===== src/rtl/despacho_pkg.sv =====
// Shared constants for the Tomasulo dispatch stage: tag encoding, operand filler,
// opcode names and instruction field layout.
package despacho_pkg;

  localparam int unsigned TAG_FREE     = 0;
  localparam logic [15:0] NO_VALUE_DEF = 16'hFFF0;

  localparam logic [2:0] OP_ADD = 3'd0;
  localparam logic [2:0] OP_SUB = 3'd1;
  localparam logic [2:0] OP_MUL = 3'd2;
  localparam logic [2:0] OP_DIV = 3'd3;
  localparam logic [2:0] OP_AND = 3'd4;
  localparam logic [2:0] OP_OR  = 3'd5;
  localparam logic [2:0] OP_LD  = 3'd6;
  localparam logic [2:0] OP_ST  = 3'd7;

  localparam int unsigned INSTR_W   = 16;
  localparam int unsigned OPC_W     = 3;
  localparam int unsigned REG_IDX_W = 3;
  localparam int unsigned OPC_LSB   = 13;
  localparam int unsigned RI_LSB    = 10;
  localparam int unsigned RJ_LSB    = 7;
  localparam int unsigned RK_LSB    = 4;

  // Tags 1..num_rs name stations; 0 is reserved for "no producer".
  function automatic int unsigned tag_width(input int unsigned num_rs);
    return $clog2(num_rs + 1);
  endfunction

endpackage


===== src/rtl/arbitro_round_robin.sv =====
// Round-robin arbiter: grants the first requester at or after the pointer and
// moves the pointer past the grant when advance is asserted.
module arbitro_round_robin #(
  parameter int unsigned N     = 4,
  parameter int unsigned IDX_W = (N > 1) ? $clog2(N) : 1
) (
  input  logic             clk,
  input  logic             rst_n,
  input  logic [N-1:0]     req,
  input  logic             advance,
  output logic [N-1:0]     grant,
  output logic [IDX_W-1:0] grant_idx
);

  logic [IDX_W-1:0] ptr_q, ptr_d;
  logic             found;
  int unsigned      idx;

  always_comb begin
    grant     = '0;
    grant_idx = '0;
    found     = 1'b0;
    idx       = 0;
    for (int unsigned i = 0; i < N; i++) begin
      idx = (int'(ptr_q) + i) % N;
      if (!found && req[idx]) begin
        found      = 1'b1;
        grant[idx] = 1'b1;
        grant_idx  = IDX_W'(idx);
      end
    end
  end

  always_comb begin
    ptr_d = ptr_q;
    if (advance && found) begin
      ptr_d = (grant_idx == IDX_W'(N - 1)) ? '0 : grant_idx + IDX_W'(1);
    end
  end

  always_ff @(posedge clk or negedge rst_n) begin
    if (!rst_n) begin
      ptr_q <= '0;
    end else begin
      ptr_q <= ptr_d;
    end
  end

endmodule


===== src/rtl/unidade_despacho_param.sv =====
// Tomasulo dispatch stage: accepts one instruction per cycle, resolves operands
// against the register status table and CDB, and allocates a reservation station.
module unidade_despacho_param
  import despacho_pkg::*;
#(
  parameter int unsigned       DATA_W   = 16,
  parameter int unsigned       NUM_REGS = 8,
  parameter int unsigned       NUM_RS   = 4,
  parameter int unsigned       TAG_W    = tag_width(NUM_RS),
  parameter logic [DATA_W-1:0] NO_VALUE = DATA_W'(NO_VALUE_DEF)
) (
  input  logic                       Clock,
  input  logic                       Reset_n,
  input  logic                       Instr_Valid,
  output logic                       Instr_Ready,
  input  logic [INSTR_W-1:0]         Instrucao,
  input  logic [NUM_REGS*TAG_W-1:0]  Rs_Qi,
  input  logic [NUM_REGS*DATA_W-1:0] Rs_Data,
  input  logic [NUM_RS-1:0]          Rs_Busy,
  input  logic                       Cdb_Valid,
  input  logic [TAG_W-1:0]           Cdb_Tag,
  input  logic [DATA_W-1:0]          Cdb_Data,
  output logic                       Disp_Valid,
  output logic [NUM_RS-1:0]          Disp_Station,
  output logic [OPC_W-1:0]           Opcode,
  output logic [DATA_W-1:0]          Vj,
  output logic [DATA_W-1:0]          Vk,
  output logic [TAG_W-1:0]           Qj,
  output logic [TAG_W-1:0]           Qk,
  output logic                       Rename_We,
  output logic [REG_IDX_W-1:0]       Rename_Reg,
  output logic [TAG_W-1:0]           Rename_Tag
);

  localparam int unsigned IDX_W = (NUM_RS > 1) ? $clog2(NUM_RS) : 1;

  typedef struct packed {
    logic [DATA_W-1:0] v;
    logic [TAG_W-1:0]  q;
  } operand_t;

  logic                 disp_valid_q, rename_we_q;
  logic [NUM_RS-1:0]    disp_station_q;
  logic [OPC_W-1:0]     opcode_q;
  logic [DATA_W-1:0]    vj_q, vk_q;
  logic [TAG_W-1:0]     qj_q, qk_q, rename_tag_q;
  logic [REG_IDX_W-1:0] rename_reg_q;

  logic [NUM_RS-1:0]    avail, grant;
  logic [IDX_W-1:0]     grant_idx;
  logic                 accept;
  logic [OPC_W-1:0]     opc;
  logic [REG_IDX_W-1:0] ri, rj, rk;
  operand_t             op_j, op_k;
  logic                 unused_bits;

  assign opc         = Instrucao[OPC_LSB +: OPC_W];
  assign ri          = Instrucao[RI_LSB +: REG_IDX_W];
  assign rj          = Instrucao[RJ_LSB +: REG_IDX_W];
  assign rk          = Instrucao[RK_LSB +: REG_IDX_W];
  assign unused_bits = ^Instrucao[RK_LSB-1:0];

  // The station granted last cycle is not yet reflected in Rs_Busy.
  assign avail       = ~Rs_Busy & ~(disp_station_q & {NUM_RS{disp_valid_q}});
  assign Instr_Ready = |avail;
  assign accept      = Instr_Valid & Instr_Ready;

  arbitro_round_robin #(
    .N     (NUM_RS),
    .IDX_W (IDX_W)
  ) u_arbitro (
    .clk       (Clock),
    .rst_n     (Reset_n),
    .req       (avail),
    .advance   (accept),
    .grant     (grant),
    .grant_idx (grant_idx)
  );

  // Pending rename from the previous dispatch wins over the stale Rs_Qi entry.
  function automatic operand_t resolve(input logic [REG_IDX_W-1:0] src);
    logic [TAG_W-1:0] tag;
    operand_t         res;
    tag = Rs_Qi[int'(src)*TAG_W +: TAG_W];
    if (rename_we_q && (rename_reg_q == src)) begin
      res.v = NO_VALUE;
      res.q = rename_tag_q;
    end else if (tag == TAG_W'(TAG_FREE)) begin
      res.v = Rs_Data[int'(src)*DATA_W +: DATA_W];
      res.q = TAG_W'(TAG_FREE);
    end else if (Cdb_Valid && (Cdb_Tag == tag)) begin
      res.v = Cdb_Data;
      res.q = TAG_W'(TAG_FREE);
    end else begin
      res.v = NO_VALUE;
      res.q = tag;
    end
    return res;
  endfunction

  always_comb begin
    op_j = resolve(rj);
    op_k = resolve(rk);
  end

  always_ff @(posedge Clock or negedge Reset_n) begin
    if (!Reset_n) begin
      disp_valid_q   <= 1'b0;
      disp_station_q <= '0;
      opcode_q       <= '0;
      vj_q           <= NO_VALUE;
      vk_q           <= NO_VALUE;
      qj_q           <= '0;
      qk_q           <= '0;
      rename_we_q    <= 1'b0;
      rename_reg_q   <= '0;
      rename_tag_q   <= '0;
    end else begin
      disp_valid_q   <= accept;
      rename_we_q    <= accept;
      disp_station_q <= accept ? grant : '0;
      if (accept) begin
        opcode_q     <= opc;
        vj_q         <= op_j.v;
        vk_q         <= op_k.v;
        qj_q         <= op_j.q;
        qk_q         <= op_k.q;
        rename_reg_q <= ri;
        rename_tag_q <= TAG_W'(grant_idx) + TAG_W'(1);
      end
    end
  end

  assign Disp_Valid   = disp_valid_q;
  assign Disp_Station = disp_station_q;
  assign Opcode       = opcode_q;
  assign Vj           = vj_q;
  assign Vk           = vk_q;
  assign Qj           = qj_q;
  assign Qk           = qk_q;
  assign Rename_We    = rename_we_q;
  assign Rename_Reg   = rename_reg_q;
  assign Rename_Tag   = rename_tag_q;

endmodule

===== config.mk =====
export PLATFORM = asap7
export DESIGN_NAME = unidade_despacho_param
export DESIGN_NICKNAME = d
export VERILOG_FILES = /design/src/rtl/despacho_pkg.sv /design/src/rtl/arbitro_round_robin.sv /design/src/rtl/unidade_despacho_param.sv
export SDC_FILE = /design/constraint.sdc
export NUM_CORES = 1
export LEC_CHECK = 0
export BUFFER_PORTS_ARGS = -buffer_cell BUFx2_ASAP7_75t_R
export CAP_MARGIN = 30
export CORE_ASPECT_RATIO = 0.6
export CORE_MARGIN = 3
export CORE_UTILIZATION = 50
export CORNER = BC
export CTS_CLUSTER_DIAMETER = 5
export DETAILED_ROUTE_END_ITERATION = 10
export GPL_ROUTABILITY_DRIVEN = 0
export PLACE_DENSITY_LB_ADDON = 0.08
export RECOVER_POWER = 100
export SKIP_LAST_GASP = 1
export SLEW_MARGIN = 20
export SYNTH_ARGS = -nofsm -noshare
export SYNTH_HDL_FRONTEND = slang
export SYNTH_SLANG_ARGS = --single-unit

===== constraint.sdc =====
# times in ps, capacitances in fF
create_clock -name Clock -period 855 [get_ports Clock]
set_clock_uncertainty 20 [all_clocks]
set_input_delay 256.5 -clock Clock [delete_from_list [all_inputs] [get_ports Clock]]
set_output_delay 256.5 -clock Clock [all_outputs]
set_load 0.5 [all_outputs]

Word-level counts from Yosys, hierarchy flattened
Cells that the tools add are included.
{ "totals": {"output_inout_bits": 54, "regBits": 54, "elab_cells": 96} }
{ "op_classes": {"n_mux": 36, "mul": 2, "add_sub_neg": 5, "order_cmp": 8, "n_eq_ne": 5, "shift": 4, "bitwise_logic": 8, "n_reduce_logical": 18} }
{ "op_table": {"columns": ["op", "n"], "rows": [
  ["128-bit by 8-bit variable part select with 16-bit output", 2],
  ["19-bit two-way mux", 6],
  ["24-bit by 6-bit variable part select with 3-bit output", 2],
  ["4-bit two-way mux", 5],
  ["3-bit == test", 4],
  ["1-bit logical AND", 12],
  ["2-bit by 3-bit < comparator with 1-bit output (second input constant)", 4],
  ["1-bit two-way mux", 12],
  ["4-bit bitwise OR", 3],
  ["3-bit by 2-bit multiplier with 5-bit output (second input constant)", 2],
  ["2-bit two-way mux", 5],
  ["4-bit bitwise AND", 2],
  ["1-bit binary-select mux with 2-bit select", 4],
  ["1-bit demux with 2-bit select", 4],
  ["2-bit by 1-bit >= comparator with 1-bit output (second input constant)", 4],
  ["4-bit NOT", 2],
  ["3-bit logical NOT", 2],
  ["2-bit by 1-bit adder with 2-bit output (second input constant)", 2],
  ["2-bit adder (second input constant)", 2],
  ["4-bit OR reduction", 1],
  ["2-bit by 1-bit adder with 3-bit output (second input constant)", 1],
  ["1-bit logical NOT", 3],
  ["2-bit == test (second input constant)", 1],
  ["1-bit bitwise AND", 1]
]} }

Depth between registers and ports, before layout
Gate-level depths: netlist of run 1.
{ "depth": {"depth_word": 17, "depth_mapped": 10} }

Cells and area by module
Synthesis of run 1 repeated with hierarchy kept, for this count alone.
{ "unflattened": {"hier_cells": 843, "hier_area_um2": 92.306} }
{ "modules_own_cells": {"columns": ["module", "cells_per_inst", "instances", "area_per_inst_um2", "seq_area_each_um2"], "rows": [
  ["unidade_despacho_param", 813, 1, 88.748, 19.712],
  ["arbitro_round_robin", 30, 1, 3.558, 0.758]
]} }

Worst setup path before layout of run 1
OpenSTA, ideal clock, no wires.
{ "synth_path": {"path_kind": "input-to-output", "start": "input Rs_Busy[0]", "end": "output Instr_Ready", "path_buffers": 0, "required_ps": 578.5, "slack_ps": 273.4, "cell_stages": 3, "arrival_ps": 305.1, "path_cell_list": "INVx1 -> AO22x1 -> OR2x2"} }
{ "synth_via": {"elab_chain_cells": 3} }
{ "synth_lines": {"columns": ["item", "line", "rtl"], "rows": [
  ["from (decl)", "unidade_despacho_param.sv:19", "input logic [NUM_RS-1:0] Rs_Busy,"],
  ["4-bit NOT", "unidade_despacho_param.sv:64", "assign avail = ~Rs_Busy & ~(disp_station_q & {NUM_RS{disp_valid_q}});"],
  ["4-bit bitwise AND", "unidade_despacho_param.sv:64", null],
  ["4-bit OR reduction", "unidade_despacho_param.sv:65", "assign Instr_Ready = |avail;"],
  ["to (decl)", "unidade_despacho_param.sv:15", "output logic Instr_Ready,"]
]} }
Every way passes these cells.

Worst setup path after layout of run 1
{ "layout_path": {"start": "input Rs_Busy[1]", "end": "register vj_q[5] (netlist: Vj[5])"} }
{ "layout_via": {"elab_chain_cells": 4} }
{ "layout_lines": {"columns": ["item", "line", "rtl"], "rows": [
  ["4-bit NOT", "unidade_despacho_param.sv:64", null],
  ["4-bit bitwise AND", "unidade_despacho_param.sv:64", null],
  ["4-bit OR reduction", "unidade_despacho_param.sv:65", null],
  ["1-bit bitwise AND", "unidade_despacho_param.sv:66", "assign accept = Instr_Valid & Instr_Ready;"],
  ["to (signal assigned)", "unidade_despacho_param.sv:124", "vj_q <= op_j.v;"],
  ["to (decl)", "unidade_despacho_param.sv:45", "logic [DATA_W-1:0] vj_q, vk_q;"]
]} }
Every way passes these cells.
A chain may end at the register's enable or synchronous reset.

==> results.md, run 1 <==
* Vias in the first global route at around 7,700
* Initial drt markers at 222
* Max Root-Sink Buffers at 2
* Final setup viols at 0
* Total Routing Usage GR at 9.32%
* CP Capture Type: flip-flop
* Placed cell area at about 110 µm²
* TritonCTS Buffers at 5
* M4 wire length at ~560 µm
* Final worst-path cycle share at 79.4%
* Worst skew pair latency at 46 ps
* DR WL M3 at 1170 µm
* Nets at between 1,000 and 1,500
* Fmax at approximately 1500 MHz
* YS warnings at 1
* Min Hold Slack at between 20 and 30 ps
* Synth top area share at 21.0%
* Worst vdd ir at between 1 and 1.5 mV
* Yosys top cell by area: DFFASRHQNx1
* Tmin final at roughly 680 ps
* Max-slew violation count at 0
* Post-Layout Cell Count at between 1,000 and 1,500
* First drt pass iteration count at 4
* Critical Path Start Type: primary input
* Diodes inserted at 0
* CP arrival at 691 ps
* Fin Setup TNS at 0 ps
* DRT antenna net count at 0
* Fin. Hold Viols at 0
* Hold WC Path Type: flip-flop to flip-flop
* Max-slew headroom at ~29%
* Leakage at slightly below 70 nW
* Slew at the pin closest to its max-slew limit at around 230 ps
* Multi-input gate area at approximately 62 µm²
* Starting Density at between 50% and 60%
* Post-DP HPWL at 2630 µm
* Top Metal Used: M5
* Root buffer cell: BUFx4
* Async set-reset flop share out of synthesis at 100%
* Pwr Density at around 3200 mW/mm²
* Total die area at approximately 390 µm²
* Residual DRC at 0
* Maximum fanout along the worst path at 37
* TritonCTS clock tree: done
* Drt via density at approximately 7.7
* Die X at 23.7 µm
* Port Buf Inserts at between 200 and 250
* Max cap viols at 0
* CP Data Required Time at just under 900 ps
* Unrepaired setup endpoints after global routing: no
* Seq/Total Area, Yosys at 21.0%
* Site row count at 38
* I/O Pins at roughly 250
* Largest net degree at the start of global routing at 62
* Fillcell total at between 1,000 and 1,500
* Clock slew at reported path FFs at approximately 24 ps
* Final wirelength at 3220 µm
* Global-route wire length before repair at approximately 4600 µm
* Mean Syn Cell Area at 0.109 µm²
* DR vias at ~9,000
* Status: finished clean
* Share of layout cells above drive strength 1 at approximately 51%
* Synth Register Bits at 52
* Synth Cell Area at 93.7 µm²
* Core area at around 180 µm²
* Synth-to-layout area growth at 19.6%
* Post-CTS Setup Bufs at 0
* Design Area, Final at 112 µm²
* Register area at slightly below 20 µm²
* Yosys cell types at 41
* H-tree levels at 2
* Drt wl/cell at 2.74 µm
* Hold-fix buffer count after cts at 0
* Tot Pwr at 0.356 mW
* Die Height at between 15 and 20 µm
* Clk sinks at 52
* Grt ovf at 0
* Main synth FF type: DFFASRHQNx1
* M2 wire length at roughly 1100 µm
* CTS resizes at 0
* Placed Cells at around 1,200
* Syn Inst Count at between 800 and 900
* Top cells by area, synth: DFFASRHQNx1 (21%), OA211x2 (12%), NAND2x1 (9.9%)
* Setup Crit Path Kind: primary input to flip-flop
kinds of logic after synthesis:
kind of cell	share of synthesized area (%)
compound gates	38.8
simple gates	25.3
buf+inv	12.3
flops	21.0
xor+xnor	2.46
other cells	0.0467
per-stage QoR:
step / util [%] / setup slack [ps]
4_1_cts: 62.1 / 230
6_report: 62.1 / 176
3_3_place_gp: 61.2 / 184
2_1_floorplan: - / 273
3_5_place_dp: 61.4 / 180
5_1_grt: 62.1 / 166
final timing paths:
kind / startpoint / endpoint / slack (ps) / cells after the start
setup / recovery: Rs_Busy[1] / Vj[5] / 176 / 10
hold / removal: Opcode[0] / Opcode[0] / 29 / 2
setup reg to reg: Rename_We / Vj[5] / 317 / 9
hold reg to reg: Opcode[0] / Opcode[0] / 29 / 2
max in group asynchronous: Reset_n / Vk[11] / 507 / 1
min in group asynchronous: Reset_n / Opcode[0] / 219 / 1
flip-flops by register name, summed over array words and instances, names as in the netlist:
register,count
Vj,16
Vk,16
Disp_Station,4
Opcode,3
Qj,3
Qk,3
Rename_Reg,3
Rename_Tag,2
Rename_We,1
u_arbitro.ptr_q,1
Yosys cell counts (9+ instances only):
cell type    count
INVx1          133
NAND2x1        106
OA211x2         99
AO21x1          93
OA21x2          68
AND2x2          64
BUFx2           56
DFFASRHQNx1     52
OR2x2           27
OAI21x1         25
OR3x1           22
OA222x2         19
NOR2x1          11
AND3x1           9
critical path: stages:
cell	delay [ps]
BUFx2	11
INVx1	6
AO22x1	25
OR2x2	21
NAND2x1	83
INVx1	128
AND2x2	51
AND4x1	34
AO32x1	29
AOI21x1	10
routing by layer:
layer	vias to the layer above	global-route usage, %
M2	4650	20.2
M4	197	5.58
M1	3382	-
M7	-	0
M5	0	6.97
M6	0	0
M3	803	14.0
cells in the final DEF, fill, tap and decap left out, types with 8 or more instances in the layout:
cell,count
BUFx2,244
NAND2x1,107
NOR2x1,11
OA211x2,99
AND3x1,9
DFFASRHQNx1,52
OA21x2,68
OAI21x1,25
OA222x2,19
AND2x2,64
TIEHIx1,52
AO222x2,8
OR3x1,22
OR2x2,27
AO21x1,93
INVx1,134
power by group:
group | internal (mW) | switching [mW]
clock | 0.0179 | 0.0354
sequential | 0.0918 | 0.0118
combinational | 0.106 | 0.0929
area by class of cell:
type	count	share of cell area, %
clock inverters	3	0.689
tie cells	52	2.03
flip-flops and latches	52	17.6
repair buffers	248	16.3
multi-input cells	603	55.6
well taps	76	1.98
inverters	136	5.35
clock buffers	5	0.455
Power figures use the tool's default switching activity.
==> run 2, diff against run 1 <==
==> constraint.sdc (replaced) <==
# times in ps, capacitances in fF
create_clock -name Clock -period 710 [get_ports Clock]
set_clock_uncertainty 20 [all_clocks]
set_input_delay 213 -clock Clock [delete_from_list [all_inputs] [get_ports Clock]]
set_output_delay 213 -clock Clock [all_outputs]
set_load 0.5 [all_outputs]
==> results.md, run 2 (same netlist as run 1, synthesis figures left out) <==
* Fin. Hold Viols at 0
* DR vias at ~9,000
* Die X at between 20 and 25 µm
* Kind of cell adding the most delay to the critical path: simple AND/OR/NAND/NOR gates
* Critical Path Start Type: primary input
* Drt wl/cell at 2.75 µm
* Clk pwr share at 13.8%
* Setup Crit Path Kind: primary input to flip-flop
* Placed Cells at about 1,200
* Worst vdd ir at around 1.3 mV
* Hold-fix buffer count after cts at 0
* Slew at the pin closest to its max-slew limit at about 230 ps
* Most frequent cells in the layout: BUFx2 (245), INVx1 (133), NAND2x1 (107), OA211x2 (99), AO21x1 (93)
* Global-route wire length before repair at 4660 µm
* Initial drt markers at between 200 and 300
* Fmax at roughly 1800 MHz
* Critical-path cell list: BUFx2 > INVx1 > AO22x1 > OR2x2 > NAND2x1 > INVx3 > AND2x2 > INVx1 > OR5x1 > OA222x2
* Root buffer cell: BUFx4
* I/O Pins at about 250
* Crit Reg-Reg Startpoint: Rename_We
* Internal power at 0.259 mW
* Clock slew at reported path FFs at between 20 and 25 ps
* Residual DRC at 0
* CP arrival at 573 ps
* CP Capture Type: flip-flop
* Max Root-Sink Buffers at 2
* H-tree levels at 2
* Leakage at approximately 69 nW
* First drt pass iteration count at 4
* Worst skew pair latency at 46 ps
* CTS resizes at 0
* Tot Pwr at 0.424 mW
* Sw Share at between 30% and 40%
* CP Data Required Time at between 700 and 800 ps
* Hold WC Path Type: flip-flop to flip-flop
* TritonCTS clock tree: done
* Synth-to-layout area growth at 20.3%
* Nets at 1,299
* Post-CTS Setup Bufs at 0
* Status: finished clean
* Logic gate share of total power at ~57%
* Most common cell after layout, fill and taps aside: BUFx2
* Crit path max-delay cell type: NAND2x1
* Tmin final at around 560 ps
* Final worst-path cycle share at between 70% and 80%
* Grt ovf at 0
* Largest net degree at the start of global routing at a little over 70
* Max-slew violation count at 0
* Final wirelength at 3240 µm
* P_sw at around 0.16 mW
* Maximum fanout along the worst path at 37
* Reg power frac at 29.5%
* Cell mode on critical path: INVx1
* Share of layout cells above drive strength 1 at 51.1%
* CP max stage delay at 86 ps
* TritonCTS Buffers at 5
* Hold path start: Opcode[1]
* Clk sinks at 52
* Die Height at ~17 µm
* Final core occ at 62.4%
* Post-DP HPWL at ~2600 µm
* Vias in the first global route at ~8,000
* Port Buf Inserts at roughly 240
* Final setup viols at 0
* Starting Density at between 50% and 60%
* Max-slew headroom at between 20% and 30%
* Diodes inserted at 0
* Max cap viols at 0
* Site row count at 38
* Total die area at 393 µm²
* Crit path buf inv count at 4
* Drt via density at 7.62
* Pwr Density at approximately 3800 mW/mm²
* Fillcell total at 1,140
* Crit path launch: Rs_Busy[1]
* Min Hold Slack at approximately 28 ps
* DRT antenna net count at 0
* Fin Setup TNS at 0 ps
* Post-Layout Cell Count at about 1,200
* Total Routing Usage GR at 9.44%
* Unrepaired setup endpoints after global routing: no
* Core area at about 180 µm²
run 2: changes by cell type in the layout (fill, tap and decap cells not counted):
| cell | delta |
|---|---|
| BUFx6f | -1 |
| CKINVDCx5p33 | -1 |
| BUFx3 | +4 |
| BUFx16f | +2 |
| INVx4 | +1 |
| BUFx2 | +1 |
| INVx1 | -1 |
| CKINVDCx6p67 | -1 |
| INVx3 | +1 |
| BUFx12 | +1 |
run 2: power groups by stage:
| stage | Sequential (mW) | Clock [mW] | Combinational (mW) |
|---|---|---|---|
| global placement | 0.128 | 0 | 0.237 |
| floorplan | 0.121 | 0 | 0.182 |
| finish | 0.125 | 0.0586 | 0.240 |
| detailed placement | 0.128 | 0 | 0.239 |
| CTS | 0.125 | 0.0589 | 0.239 |
| global route | 0.126 | 0.0620 | 0.252 |
run 2: tightest hold or removal path, cell delays in order (launching register included):
cell and delay, ps:
DFFASRHQNx1 40, INVx1 7, AO21x1 15
run 2: path summary, 6_finish.rpt:
path | to | slack, ps | cells after the start
max | Vk[6] | 148 | 10
max reg2reg | Vk[6] | 240 | 9
min reg2reg | Opcode[1] | 28 | 2
min in group asynchronous | Opcode[0] | 173 | 1
max in group asynchronous | Vj[10] | 397 | 1
min | Opcode[1] | 28 | 2
run 2: per-layer routing:
metal / track usage, % / vias up / wire length [µm]
M7: 0 / - / 0
M6: 0 / 0 / 0
M5: 7.23 / 2 / 412
M4: 5.67 / 215 / 575
M3: 13.7 / 758 / 1160
M2: 20.8 / 4628 / 1090
M1: - / 3393 / -
run 2: area by class of cell:
class | instances | area, µm² | share of cell area, %
Multi-Input combinational cell | 603 | 62.4 | 55.3
Sequential cell | 52 | 19.7 | 17.5
Timing Repair Buffer | 254 | 19.3 | 17.2
Inverter | 136 | 6.02 | 5.34
Tie cell | 52 | 2.27 | 2.02
Tap cell | 76 | 2.22 | 1.97
Clock buffer | 6 | 0.583 | 0.518
Clock inverter | 2 | 0.190 | 0.168
run 2: stage by stage:
stage,instance area (µm²),setup WS [ps]
global route,113,141
floorplan,95.9,215
CTS,112,183
finish,113,148
detailed placement,112,173
global placement,111,154
